$ cat src/rtl/vector_stepper.sv
// vector_stepper: steps two frequency words along a linear vector, one pixel per handshake.
// Ports: clk, resetq (sync, active-low); cmd_* command handshake (start/inc/amp/count/blank);
// abort; pix_* pixel handshake and payload; busy; pix_count (pixels emitted since reset).
// Option: define VECTOR_STEPPER_BLANK_EN to honour cmd_blank (latch zero amplitudes).
module vector_stepper #(
  parameter int CNT_W = 16
) (
  input  logic             clk,
  input  logic             resetq,
  input  logic             cmd_valid,
  output logic             cmd_ready,
  input  logic [31:0]      cmd_start0,
  input  logic [31:0]      cmd_start1,
  input  logic [31:0]      cmd_inc0,
  input  logic [31:0]      cmd_inc1,
  input  logic [9:0]       cmd_amp0,
  input  logic [9:0]       cmd_amp1,
  input  logic [CNT_W-1:0] cmd_count,
  input  logic             cmd_blank,
  input  logic             abort,
  output logic             pix_valid,
  input  logic             pix_ready,
  output logic [31:0]      pix_freq0,
  output logic [31:0]      pix_freq1,
  output logic [9:0]       pix_amp0,
  output logic [9:0]       pix_amp1,
  output logic             busy,
  output logic [CNT_W-1:0] pix_count
);

  localparam logic [0:0] IDLE = 1'b0;
  localparam logic [0:0] RUN  = 1'b1;

  logic [0:0]       state;
  logic [31:0]      pos0;
  logic [31:0]      pos1;
  logic [31:0]      inc0;
  logic [31:0]      inc1;
  logic [9:0]       amp0;
  logic [9:0]       amp1;
  logic [CNT_W-1:0] remaining;
  logic [CNT_W-1:0] pcnt;

  logic blank_en;
  logic zero_amp;
  logic accept;
  logic hs;

`ifdef VECTOR_STEPPER_BLANK_EN
  assign blank_en = 1'b1;
`else
  assign blank_en = 1'b0;
`endif

  // cmd_blank stays referenced in both builds; it is gated off when disabled
  assign zero_amp  = cmd_blank & blank_en;

  assign cmd_ready = (state == IDLE) & resetq & ~abort;
  assign accept    = cmd_valid & cmd_ready;
  assign pix_valid = (state == RUN);
  assign busy      = (state != IDLE);
  assign hs        = pix_valid & pix_ready;

  assign pix_freq0 = pos0;
  assign pix_freq1 = pos1;
  assign pix_amp0  = amp0;
  assign pix_amp1  = amp1;
  assign pix_count = pcnt;

  always_ff @(posedge clk) begin
    if (!resetq) begin
      state     <= IDLE;
      pos0      <= '0;
      pos1      <= '0;
      inc0      <= '0;
      inc1      <= '0;
      amp0      <= '0;
      amp1      <= '0;
      remaining <= '0;
      pcnt      <= '0;
    end else begin
      // a pixel taken in the abort cycle was really delivered, so count it
      if (hs)
        pcnt <= pcnt + CNT_W'(1);
      if (abort) begin
        state <= IDLE;
      end else if (accept) begin
        pos0      <= cmd_start0;
        pos1      <= cmd_start1;
        inc0      <= cmd_inc0;
        inc1      <= cmd_inc1;
        amp0      <= zero_amp ? 10'd0 : cmd_amp0;
        amp1      <= zero_amp ? 10'd0 : cmd_amp1;
        remaining <= cmd_count;
        state     <= (cmd_count != '0) ? RUN : IDLE;
      end else if (hs) begin
        pos0      <= pos0 + inc0;
        pos1      <= pos1 + inc1;
        remaining <= remaining - CNT_W'(1);
        if (remaining == CNT_W'(1))
          state <= IDLE;
      end
    end
  end

endmodule

$ cat config.mk
export PLATFORM = asap7
export DESIGN_NAME = vector_stepper
export DESIGN_NICKNAME = d
export VERILOG_FILES = /design/src/rtl/vector_stepper.sv
export SDC_FILE = /design/constraint.sdc
export NUM_CORES = 1
export LEC_CHECK = 0
export ABC_CLOCK_PERIOD_IN_PS = 920
export BUFFER_PORTS_ARGS = -buffer_cell BUFx2_ASAP7_75t_R
export CAP_MARGIN = 20
export CORE_MARGIN = 3
export CORE_UTILIZATION = 45
export CORNER = TC
export DETAILED_ROUTE_END_ITERATION = 6
export GPL_ROUTABILITY_DRIVEN = 0
export HOLD_SLACK_MARGIN = 5.0
export PLACE_DENSITY = 0.71
export SLEW_MARGIN = 20
export SYNTH_ARGS = -nofsm -noshare
export SYNTH_HDL_FRONTEND = slang
export SYNTH_SLANG_ARGS = --single-unit
$ cat constraint.sdc
# times in ps, capacitances in fF
create_clock -name clk -period 920 [get_ports clk]
set_input_delay 0 -clock clk [delete_from_list [all_inputs] [get_ports clk]]
set_output_delay 0 -clock clk [all_outputs]
set_load 10 [all_outputs]
==> results of run 1 <==
==> final timing paths <==
check             slack, ps          from           end
hold reg to reg          67  pix_freq0[1]  pix_freq0[1]
setup / recovery        301          busy  remaining[0]
hold / removal            5  cmd_inc0[31]      inc0[31]
setup reg to reg        301          busy  remaining[0]
==> worst max-delay path, stage by stage, from the launching register on <==
cell and delay [ps]:
DFFHQNx1_ASAP7_75t_R 73, AND3x1_ASAP7_75t_R 93, AND2x2_ASAP7_75t_R 121, OA21x2_ASAP7_75t_R 88
BUFx3_ASAP7_75t_R 53, BUFx16f_ASAP7_75t_R 33, BUFx16f_ASAP7_75t_R 31, AND3x1_ASAP7_75t_R 26
AO21x1_ASAP7_75t_R 17, OA21x2_ASAP7_75t_R 21, BUFx2_ASAP7_75t_R 18
==> routing by layer <==
metal | part of all wire (%) | track usage, % | vias to the layer above
M1 | - | - | 7464
M2 | 35 | 19.52 | 10330
M3 | 47 | 16.74 | 1221
M4 | 13 | 5.203 | 178
M5 | 4.6 | 3.490 | 2
M6 | 0 | 0 | 0
M7 | 0 | 0 | -
==> cell type report <==
cell class,instances,area [sq um]
timing repair buffer,959,71.43
inverter,164,7.173
sequential,181,52.78
multi-input combinational,1174,129.2
tap,152,4.432
clock inverter,8,0.9914
clock buffer,23,4.155
fill,2029,158.7
==> layout by cell type, fill, tap and decap left out, types with 3 or more instances in the layout <==
| cell | synthesis | layout |
|---|---|---|
| OR4x1_ASAP7_75t_R | 17 | 17 |
| NOR2x1_ASAP7_75t_R | 49 | 49 |
| BUFx3_ASAP7_75t_R | 0 | 3 |
| AOI221x1_ASAP7_75t_R | 4 | 4 |
| AND4x1_ASAP7_75t_R | 61 | 61 |
| AO21x1_ASAP7_75t_R | 82 | 81 |
| MAJx2_ASAP7_75t_R | 52 | 52 |
| BUFx6f_ASAP7_75t_R | 0 | 3 |
| AO211x2_ASAP7_75t_R | 6 | 6 |
| AND3x1_ASAP7_75t_R | 72 | 72 |
| AO22x1_ASAP7_75t_R | 7 | 7 |
| NAND2x1_ASAP7_75t_R | 123 | 123 |
| OR3x1_ASAP7_75t_R | 35 | 35 |
| AOI21x1_ASAP7_75t_R | 21 | 21 |
| BUFx10_ASAP7_75t_R | 0 | 18 |
| OAI21x1_ASAP7_75t_R | 40 | 40 |
| AO221x1_ASAP7_75t_R | 12 | 12 |
| OA31x2_ASAP7_75t_R | 3 | 3 |
| OA211x2_ASAP7_75t_R | 127 | 127 |
| OA22x2_ASAP7_75t_R | 4 | 4 |
| INVx1_ASAP7_75t_R | 164 | 164 |
| OA21x2_ASAP7_75t_R | 81 | 81 |
| NAND3x1_ASAP7_75t_R | 4 | 4 |
| AO32x1_ASAP7_75t_R | 16 | 16 |
| AOI211x1_ASAP7_75t_R | 18 | 18 |
| DFFHQNx1_ASAP7_75t_R | 181 | 181 |
| AND2x2_ASAP7_75t_R | 76 | 76 |
| OR5x1_ASAP7_75t_R | 25 | 25 |
| OA221x2_ASAP7_75t_R | 4 | 4 |
| XNOR2x2_ASAP7_75t_R | 43 | 43 |
| BUFx2_ASAP7_75t_R | 120 | 950 |
| OR2x2_ASAP7_75t_R | 95 | 95 |
| INVx5_ASAP7_75t_R | 0 | 4 |
| OAI22x1_ASAP7_75t_R | 10 | 10 |
| XOR2x2_ASAP7_75t_R | 71 | 71 |
| AND5x1_ASAP7_75t_R | 8 | 8 |
==> what timing repair did <==
item	CTS	global route
hold endpoints to repair	181	120
hold buffers	397	281
resized for setup	0	0
==> through the flow <==
| stage | hold slack (ps) | instance area [sq um] | std cells |
|---|---|---|---|
| 2_1_floorplan | 11.06 | 197.8 | 1639 |
| 6_report | 5.213 | 270.1 | 2661 |
| 4_1_cts | -45.44 | 248.1 | 2376 |
| 3_5_place_dp | 31.15 | 214.0 | 1948 |
| 3_3_place_gp | 31.18 | 214.0 | 1948 |
| 5_1_grt | -0.2632 | 270.1 | 2661 |
==> state kept, by name, indices dropped and copies added (netlist names) <==
name and flops:
inc0 32, inc1 32, pix_freq0 32, pix_freq1 32, pix_count 16, remaining 16
pix_amp0 10, pix_amp1 10, busy 1
==> power by group through the flow <==
stage	logic (mW)	registers, mW	clock network, mW
floorplan	0.126	0.269	0
global placement	0.147	0.275	0
detailed placement	0.149	0.275	0
CTS	0.179	0.267	0.194
global route	0.211	0.267	0.201
finish	0.203	0.267	0.193
==> cell families after synthesis <==
| family | after synthesis |
|---|---|
| flops | 181 |
| xor+xnor | 115 |
| compound gates | 438 |
| simple gates | 567 |
| fa+ha+maj | 54 |
| buf+inv | 284 |
==> qor.log, run 1 <==
INFO  outcome        run_status=complete, no violations
INFO  floorplanning  die_h=26.97um
INFO  synthesis      synthesized_flop_and_latch_total=181
INFO  place          io_buffers=271
INFO  power          power.share.combinational=30.6%
INFO  critical_path  timing.critical_path.arrival=698ps
INFO  synthesis      synth.top_cell.area_share=26.68%
INFO  synthesis      synth_cells=1,639
INFO  sta            timing.clock.skew=12.41ps
INFO  floorplanning  full_die_area=727.2squm
INFO  clock_tree     clock_tree.htree_level_count=4
INFO  synthesis      synthAdderAreaFrac=3.655%
INFO  synthesis      post_synth_most_frequent_cells=DFFHQNx1_ASAP7_75t_R (181), INVx1_ASAP7_75t_R (164), OA211x2_ASAP7_75t_R (127)
INFO  power          part_of_the_power_in_registers=40.3%
INFO  worst_hold_path min_delay_path_depth=6
INFO  clock_tree     clkLatencyLatePin=99ps
INFO  synthesis      async_flop_share=0%
INFO  power          powerDensity=2452nW/um^2
INFO  sta            timing.final.ws_setup=300.7ps
INFO  power          pwr-share-clk=29.1%
INFO  synthesis      yosysWarningCount=1
INFO  layout         antenna_cells=0
INFO  critical_path  required=999ps
INFO  clock_tree     cts_sinks=181
INFO  critical_path  cp-start-kind=register
INFO  clock_tree     worst_setup_hold_path_clk_slew=18ps
INFO  route          route.detailed.vias_per_inst=7.215
INFO  synthesis      synth_simple_gate_area_share=26.32%
INFO  layout         area_growth_syn_to_layout=36.53%
INFO  synthesis      yosys.area_share.xor_xnor=9.330%
INFO  power          internal_power=0.4526mW
INFO  place          placement.setup.worst_slack=287.8ps
INFO  clock_tree     clock_tree.root_cell=BUFx4_ASAP7_75t_R
INFO  clock_tree     clock_tree.buffer_depth=2
INFO  worst_hold_path type_of_the_worst_min_delay_path=in -> reg
INFO  synthesis      synth_compound_area_share=25.96%
INFO  route          routedLengthm2=2.211mm
INFO  sta            finalSetupViolations=0
INFO  critical_path  critPathMaxFanout=52
INFO  floorplanning  die_w=26.97um
INFO  layout         fin_util=62.99%
INFO  power          finalPower=0.6624mW
INFO  layout         net_count_final=2,669
INFO  synthesis      post_synth_num_cell_types=38
INFO  global_route   grt_pass1_vias=16,400
INFO  route          routed_wirelength=6.274mm
INFO  route          route.vias.total=19,200
INFO  synthesis      avgSynthCellArea=0.1207squm
INFO  sta            maxSlewViolCount=0
INFO  route          m4RoutedLength=820um
INFO  synthesis      cell_type_with_the_highest_aggregate_area_in_the_netlist=DFFHQNx1_ASAP7_75t_R
INFO  synthesis      share_of_synthesized_area_occupied_by_flip_flops_and_latches=26.68%
INFO  sta            period_needed=619.3ps
INFO  route          dr.first_iter.drc_count=374
INFO  layout         post_route_cells_drive_above_1_share=61.98%
INFO  floorplanning  number_of_top_level_design_ports=273
INFO  sta            fin_tns_setup=0ps
INFO  sta            relSlewSlack=13.47%
INFO  sta            max_slew.worst_pin.slew=276.9ps
INFO  global_route   globalRouteOverflowTotal=0
INFO  power          irDropWorstVdd=0.001350V
INFO  synthesis      main_combinational_cell_family_by_area_after_synthesis=simple AND/OR/NAND/NOR gates
INFO  sta            number_of_hold_slack_violations_in_the_final_timing_report=0
INFO  route          drt_drc_violations_left=0
INFO  synthesis      synth_most_common_cell=DFFHQNx1_ASAP7_75t_R
INFO  synthesis      synth_top_cells_by_area=DFFHQNx1_ASAP7_75t_R (27%), OA211x2_ASAP7_75t_R (7.5%), XOR2x2_ASAP7_75t_R (5.8%)
INFO  synthesis      syn-num-nets=1,811
INFO  floorplanning  floorplan.rows=76
INFO  sta            unrepaired_setup_endpoints_after_global_routing=false
INFO  clock_tree     cts_made_buffers=17
INFO  power          netSwitchingFraction=31.63%
INFO  critical_path  end_kind=register
INFO  global_route   grt_start_max_net_pins=153
INFO  sta            clock.fmax=1.615GHz
INFO  floorplanning  placeableCoreArea=428.8squm
INFO  run            max_cap_viol=0
INFO  power          power_leakage=276.7nW
INFO  synthesis      post_synth_instance_area=197.8squm
INFO  place          dp_hpwl=4.025mm
INFO  critical_path  critPathKind=reg -> reg
INFO  global_route   grt_pass1_wl=8.605mm
INFO  clock_tree     cts_tree=built
INFO  route          antenna_left=0
INFO  synthesis      synth_flop_cell=DFFHQNx1_ASAP7_75t_R
INFO  sta            layout_worst_path_cycle_share=67.31%
INFO  clock_tree     post-cts-setup-buffer-count=0
INFO  global_route   global_route.usage.total=9.151%
INFO  route          wl_per_cell=2.358um
INFO  floorplanning  start_util=46.13%
INFO  power          switchingPower=0.2095mW
INFO  route          first_pass_iters=4
INFO  critical_path  timing.reg2reg.worst_path_depth=10
INFO  route          m3_wirelength=2.953mm
No activity file was read; power rests on OpenSTA's default activity.
==> run 2: changes to the inputs <==
Settings changed: ABC_CLOCK_PERIOD_IN_PS 920 to 630.
Clock period 920 ps to 630 ps, I/O delays scaled along.
==> run 2 against run 1 <==
  * Global-route usage hardly changed
  * Power rose by 48%
  * Via count is 0.24% higher
  * Utilization grew 0.35 points
  * Worst setup slack got worse by 300 ps
  * Register-to-register slack got worse by 300 ps
  * Clock-buffer cell count did not move
  * Worst hold slack improved by 6.9 ps
==> qor.log, run 2 (synthesis gave the netlist of run 1 again) <==
INFO  critical_path  cp-start-kind=register
INFO  route          routed_wirelength=6.205mm
INFO  run            max_cap_viol=0
INFO  sta            finalSetupViolations=0
INFO  layout         area_growth_syn_to_layout=37.30%
INFO  sta            timing.clock.skew=11.50ps
INFO  place          io_buffers=271
INFO  sta            max_slew.worst_pin.slew=246.3ps
INFO  critical_path  end_kind=register
INFO  worst_hold_path type_of_the_worst_min_delay_path=in -> reg
INFO  clock_tree     clkLatencyLatePin=98ps
INFO  place          dp_hpwl=3.965mm
INFO  clock_tree     post_cts_resize_count=0
INFO  clock_tree     cts_tree=built
INFO  clock_tree     clock_tree.buffer_depth=2
INFO  layout         filler_instances=2,065
INFO  global_route   grt_pass1_vias=16,360
INFO  place          placement.setup.worst_slack=165.9ps
INFO  floorplanning  start_util=46.13%
INFO  sta            clock.fmax=1.600GHz
INFO  layout         net_count_final=2,681
INFO  route          first_pass_iters=4
INFO  global_route   grt_start_max_net_pins=207
INFO  layout         post_route_cells_drive_above_1_share=62.16%
INFO  route          dr.first_iter.drc_count=426
INFO  clock_tree     clock_tree.root_cell=BUFx4_ASAP7_75t_R
INFO  sta            maxSlewViolCount=0
INFO  clock_tree     cts_sinks=181
INFO  critical_path  critical_path.max_stage_delay=97ps
INFO  clock_tree     holdBufCountCts=400
INFO  floorplanning  number_of_top_level_design_ports=273
INFO  critical_path  path_delay_family=buffers and inverters
INFO  sta            layout_worst_path_cycle_share=99.20%
INFO  floorplanning  die_h=26.97um
INFO  floorplanning  floorplan.rows=76
INFO  critical_path  timing.critical_path.arrival=711ps
INFO  critical_path  critPathMaxFanout=98
INFO  global_route   global_route.usage.total=9.103%
INFO  layout         fin_util=63.34%
INFO  sta            period_needed=625.0ps
INFO  critical_path  critPathKind=reg -> reg
INFO  global_route   globalRouteOverflowTotal=0
INFO  critical_path  cp_cell_sequence=AND3x1 -> NAND2x1 -> BUFx10 -> BUFx24 -> BUFx24 -> BUFx3 -> AND3x1 -> AOI21x1 -> BUFx2 -> OAI22x1 -> BUFx2 -> AND2x2
INFO  route          drt_drc_violations_left=0
INFO  outcome        run_status=complete, no violations
INFO  critical_path  worst_path_buf_inv=6
INFO  sta            unrepaired_setup_endpoints_after_global_routing=false
INFO  clock_tree     cts_made_buffers=17
INFO  route          wl_per_cell=2.321um
INFO  clock_tree     clock_tree.htree_level_count=4
INFO  layout         layout.cells.most_common=BUFx2_ASAP7_75t_R
INFO  clock_tree     post-cts-setup-buffer-count=0
INFO  layout         antenna_cells=0
INFO  layout         most-common-layout-cells=BUFx2_ASAP7_75t_R (960), DFFHQNx1_ASAP7_75t_R (181), INVx1_ASAP7_75t_R (164)
INFO  sta            number_of_hold_slack_violations_in_the_final_timing_report=0
INFO  power          powerDensity=3598nW/um^2
INFO  route          route.detailed.vias_per_inst=7.200
INFO  floorplanning  placeableCoreArea=428.8squm
INFO  clock_tree     worst_setup_hold_path_clk_slew=18ps
INFO  critical_path  critPathSlowestCell=BUFx3_ASAP7_75t_R
INFO  route          antenna_left=0
INFO  critical_path  regToRegSetupSlack=5ps
INFO  power          power_leakage=279.3nW
INFO  sta            relSlewSlack=23.04%
INFO  floorplanning  die_w=26.97um
INFO  layout         finalInstanceArea=271.6squm
INFO  power          finalPower=0.9774mW
INFO  critical_path  required=716ps
INFO  route          route.vias.total=19,250
INFO  floorplanning  full_die_area=727.2squm
INFO  sta            fin_tns_setup=0ps
INFO  place          placed_area=214.4squm
INFO  power          irDropWorstVdd=0.002534V
INFO  global_route   grt_pass1_wl=8.557mm
INFO  sta            timing.final.ws_setup=5.034ps
## run 2: worst min-delay path: stages
cell and delay, ps:
BUFx2_ASAP7_75t_R 15, BUFx2_ASAP7_75t_R 18, BUFx2_ASAP7_75t_R 18, OA21x2_ASAP7_75t_R 22, BUFx2_ASAP7_75t_R 18, AND3x1_ASAP7_75t_R 14, BUFx2_ASAP7_75t_R 17
## run 2: metal layers
metal,vias to the layer above,track usage [%],wire length (um)
M6,0,0,0
M4,195,5.319,840
M3,1277,16.93,2907
M5,2,3.506,287
M2,10290,18.91,2170
M7,-,0,0
M1,7487,-,-
## run 2: power breakdown
part           switching, mW  leakage, nW  internal, mW
logic                  0.140          232         0.159
registers             0.0260         40.1         0.363
clock network          0.140         7.37         0.150
total                  0.305          279         0.672
## run 2: per-stage QoR
stage                     std cells  hold WS [ps]
after floorplan                1639         11.06
after global placement         1950         31.27
after detailed placement       1950         31.95
after CTS                      2381        -44.33
after global routing           2673         5.206
final                          2673         12.10
## run 2: worst paths after layout
kind	start	to	cells after the start
hold reg to reg	pix_freq0[1]	pix_freq0[1]	1
setup / recovery	busy	remaining[1]	12
setup reg to reg	busy	remaining[1]	12
hold / removal	cmd_start1[19]	pix_freq1[19]	7
## run 2: layout make-up
type                    count  area (sq um)  area share [%]
clock buffers              23         4.389           1.616
inverters                 164         7.173           2.641
well taps                 152         4.432           1.632
flip-flops and latches    181         52.78           19.43
multi-input cells        1174         129.2           47.55
repair buffers            971         72.74           26.78
clock inverters             8        0.9623          0.3543
==> run 3: changes to the inputs <==
Settings changed: RECOVER_POWER set to 100.
==> run 3 against run 2 <==
  * Fmax rose by 2.4%
  * Critical path type unchanged
  * Largest cell class unchanged
  * First-iteration DRC count fell by 1.4%
  * Clock skew rose by 0.84 ps
  * Sequential share of layout area barely moved
  * Critical endpoint unchanged
==> qor.log, run 3 (synthesis gave the netlist of run 1 again) <==
INFO  layout         most-common-layout-cells=BUFx2_ASAP7_75t_R (964), DFFHQNx1_ASAP7_75t_R (181), INVx1_ASAP7_75t_R (164)
INFO  layout         post_route_cells_drive_above_1_share=62.16%
INFO  critical_path  critPathKind=reg -> reg
INFO  route          dr.first_iter.drc_count=420
INFO  critical_path  cp-start-kind=register
INFO  sta            finalSetupViolations=0
INFO  route          route.detailed.vias_per_inst=7.254
INFO  layout         antenna_cells=0
INFO  power          finalPower=0.9769mW
INFO  global_route   global_route.usage.total=9.103%
INFO  sta            clock.fmax=1.639GHz
INFO  clock_tree     worst_setup_hold_path_clk_slew=18ps
INFO  clock_tree     clock_tree.root_cell=BUFx4_ASAP7_75t_R
INFO  place          placement.setup.worst_slack=165.9ps
INFO  critical_path  timing.reg2reg.worst_path_depth=12
INFO  route          first_pass_iters=4
INFO  global_route   grt_start_max_net_pins=207
INFO  critical_path  end_kind=register
INFO  sta            number_of_hold_slack_violations_in_the_final_timing_report=0
INFO  layout         layout.cells.most_common=BUFx2_ASAP7_75t_R
INFO  clock_tree     cts_made_buffers=17
INFO  worst_hold_path type_of_the_worst_min_delay_path=in -> reg
INFO  sta            timing.clock.skew=12.34ps
INFO  run            max_cap_viol=0
INFO  critical_path  critPathSlowestCell=BUFx3_ASAP7_75t_R
INFO  route          routed_wirelength=6.215mm
INFO  power          irDropWorstVdd=0.002534V
INFO  sta            unrepaired_setup_endpoints_after_global_routing=false
INFO  critical_path  cp_cell_sequence=AND3x1 -> NAND2x1 -> BUFx10 -> BUFx24 -> BUFx24 -> BUFx3 -> AND3x1 -> AOI21x1 -> BUFx2 -> OAI22x1 -> BUFx2 -> AND2x2
INFO  global_route   globalRouteOverflowTotal=0
INFO  floorplanning  full_die_area=727.2squm
INFO  clock_tree     cts_sinks=181
INFO  floorplanning  placeableCoreArea=428.8squm
INFO  worst_hold_path min_delay_path_depth=5
INFO  route          drt_drc_violations_left=0
INFO  critical_path  worst-path-stages=12
INFO  clock_tree     clock_tree.buffer_depth=2
INFO  layout         area_growth_syn_to_layout=37.03%
INFO  power          power_leakage=277.8nW
INFO  floorplanning  start_util=46.13%
INFO  sta            relSlewSlack=20.25%
INFO  sta            timing.final.ws_setup=19.75ps
INFO  clock_tree     clkLatencyLatePin=99ps
INFO  critical_path  critPathMaxFanout=98
INFO  floorplanning  die_h=26.97um
INFO  power          powerDensity=3603nW/um^2
INFO  place          io_buffers=271
INFO  critical_path  path_delay_family=buffers and inverters
INFO  critical_path  critical_path.max_stage_delay=96ps
INFO  sta            fin_tns_setup=0ps
INFO  sta            layout_worst_path_cycle_share=96.87%
INFO  global_route   grt_pass1_wl=8.557mm
INFO  outcome        run_status=complete, no violations
INFO  route          wl_per_cell=2.325um
INFO  floorplanning  number_of_top_level_design_ports=273
INFO  critical_path  required=716ps
INFO  clock_tree     post-cts-setup-buffer-count=0
INFO  clock_tree     clock_tree.htree_level_count=4
INFO  place          dp_hpwl=3.965mm
INFO  route          antenna_left=0
INFO  layout         net_count_final=2,681
INFO  sta            maxSlewViolCount=0
INFO  global_route   grt_pass1_vias=16,360
INFO  critical_path  worst_path_buf_inv=6
INFO  sta            max_slew.worst_pin.slew=255.2ps
INFO  floorplanning  floorplan.rows=76
INFO  route          route.vias.total=19,390
INFO  floorplanning  die_w=26.97um
INFO  sta            period_needed=610.2ps
INFO  critical_path  timing.critical_path.arrival=696ps
INFO  clock_tree     cts_tree=built
run 3: where the power goes:
part	internal (mW)	switching, mW
logic	0.158	0.140
registers	0.363	0.0260
clock network	0.150	0.140
total	0.671	0.306
run 3: path summary, 6_finish.rpt:
kind | end | slack (ps) | startpoint
min reg2reg | pix_freq0[1] | 67 | pix_freq0[1]
min | pix_freq1[19] | 10 | cmd_valid
max reg2reg | remaining[1] | 20 | busy
max | remaining[1] | 20 | busy
run 3: repair_timing:
item,4_1_cts,5_1_grt
resized for setup,0,0
hold endpoints to repair,173,119
hold buffers,400,288
setup endpoints to repair,0,0
run 3: layout make-up:
type                    instances  area (sq um)
multi-input cells            1174         129.2
repair buffers                971         72.21
well taps                     152         4.432
inverters                     164         7.173
clock inverters                 8        0.9623
clock buffers                  23         4.389
fillers                      2065         157.7
flip-flops and latches        181         52.78
run 3: metal layers:
layer	wire (um)	vias up	track usage, %
M4	844	196	5.319
M2	2168	10420	18.91
M6	0	0	0
M3	2913	1282	16.93
M7	0	-	0
M1	-	7487	-
M5	288	2	3.506
run 3: per-stage QoR:
step	hold WS [ps]	area [sq um]	utilization, %	instances
floorplan	11.06	197.8	-	1639
global placement	31.27	214.4	49.99	1950
detailed placement	31.95	214.4	49.99	1950
CTS	-44.33	248.9	58.04	2381
global route	5.206	271.1	63.22	2673
finish	10.34	271.1	63.22	2673
run 3: worst reg2reg max path, stage by stage (launching register included):
cell and delay [ps]:
DFFHQNx1_ASAP7_75t_R 73, AND3x1_ASAP7_75t_R 39, NAND2x1_ASAP7_75t_R 15, BUFx10_ASAP7_75t_R 31
BUFx24_ASAP7_75t_R 36, BUFx24_ASAP7_75t_R 94, BUFx3_ASAP7_75t_R 171, AND3x1_ASAP7_75t_R 50
AOI21x1_ASAP7_75t_R 16, BUFx2_ASAP7_75t_R 22, OAI22x1_ASAP7_75t_R 11, BUFx2_ASAP7_75t_R 30
AND2x2_ASAP7_75t_R 19
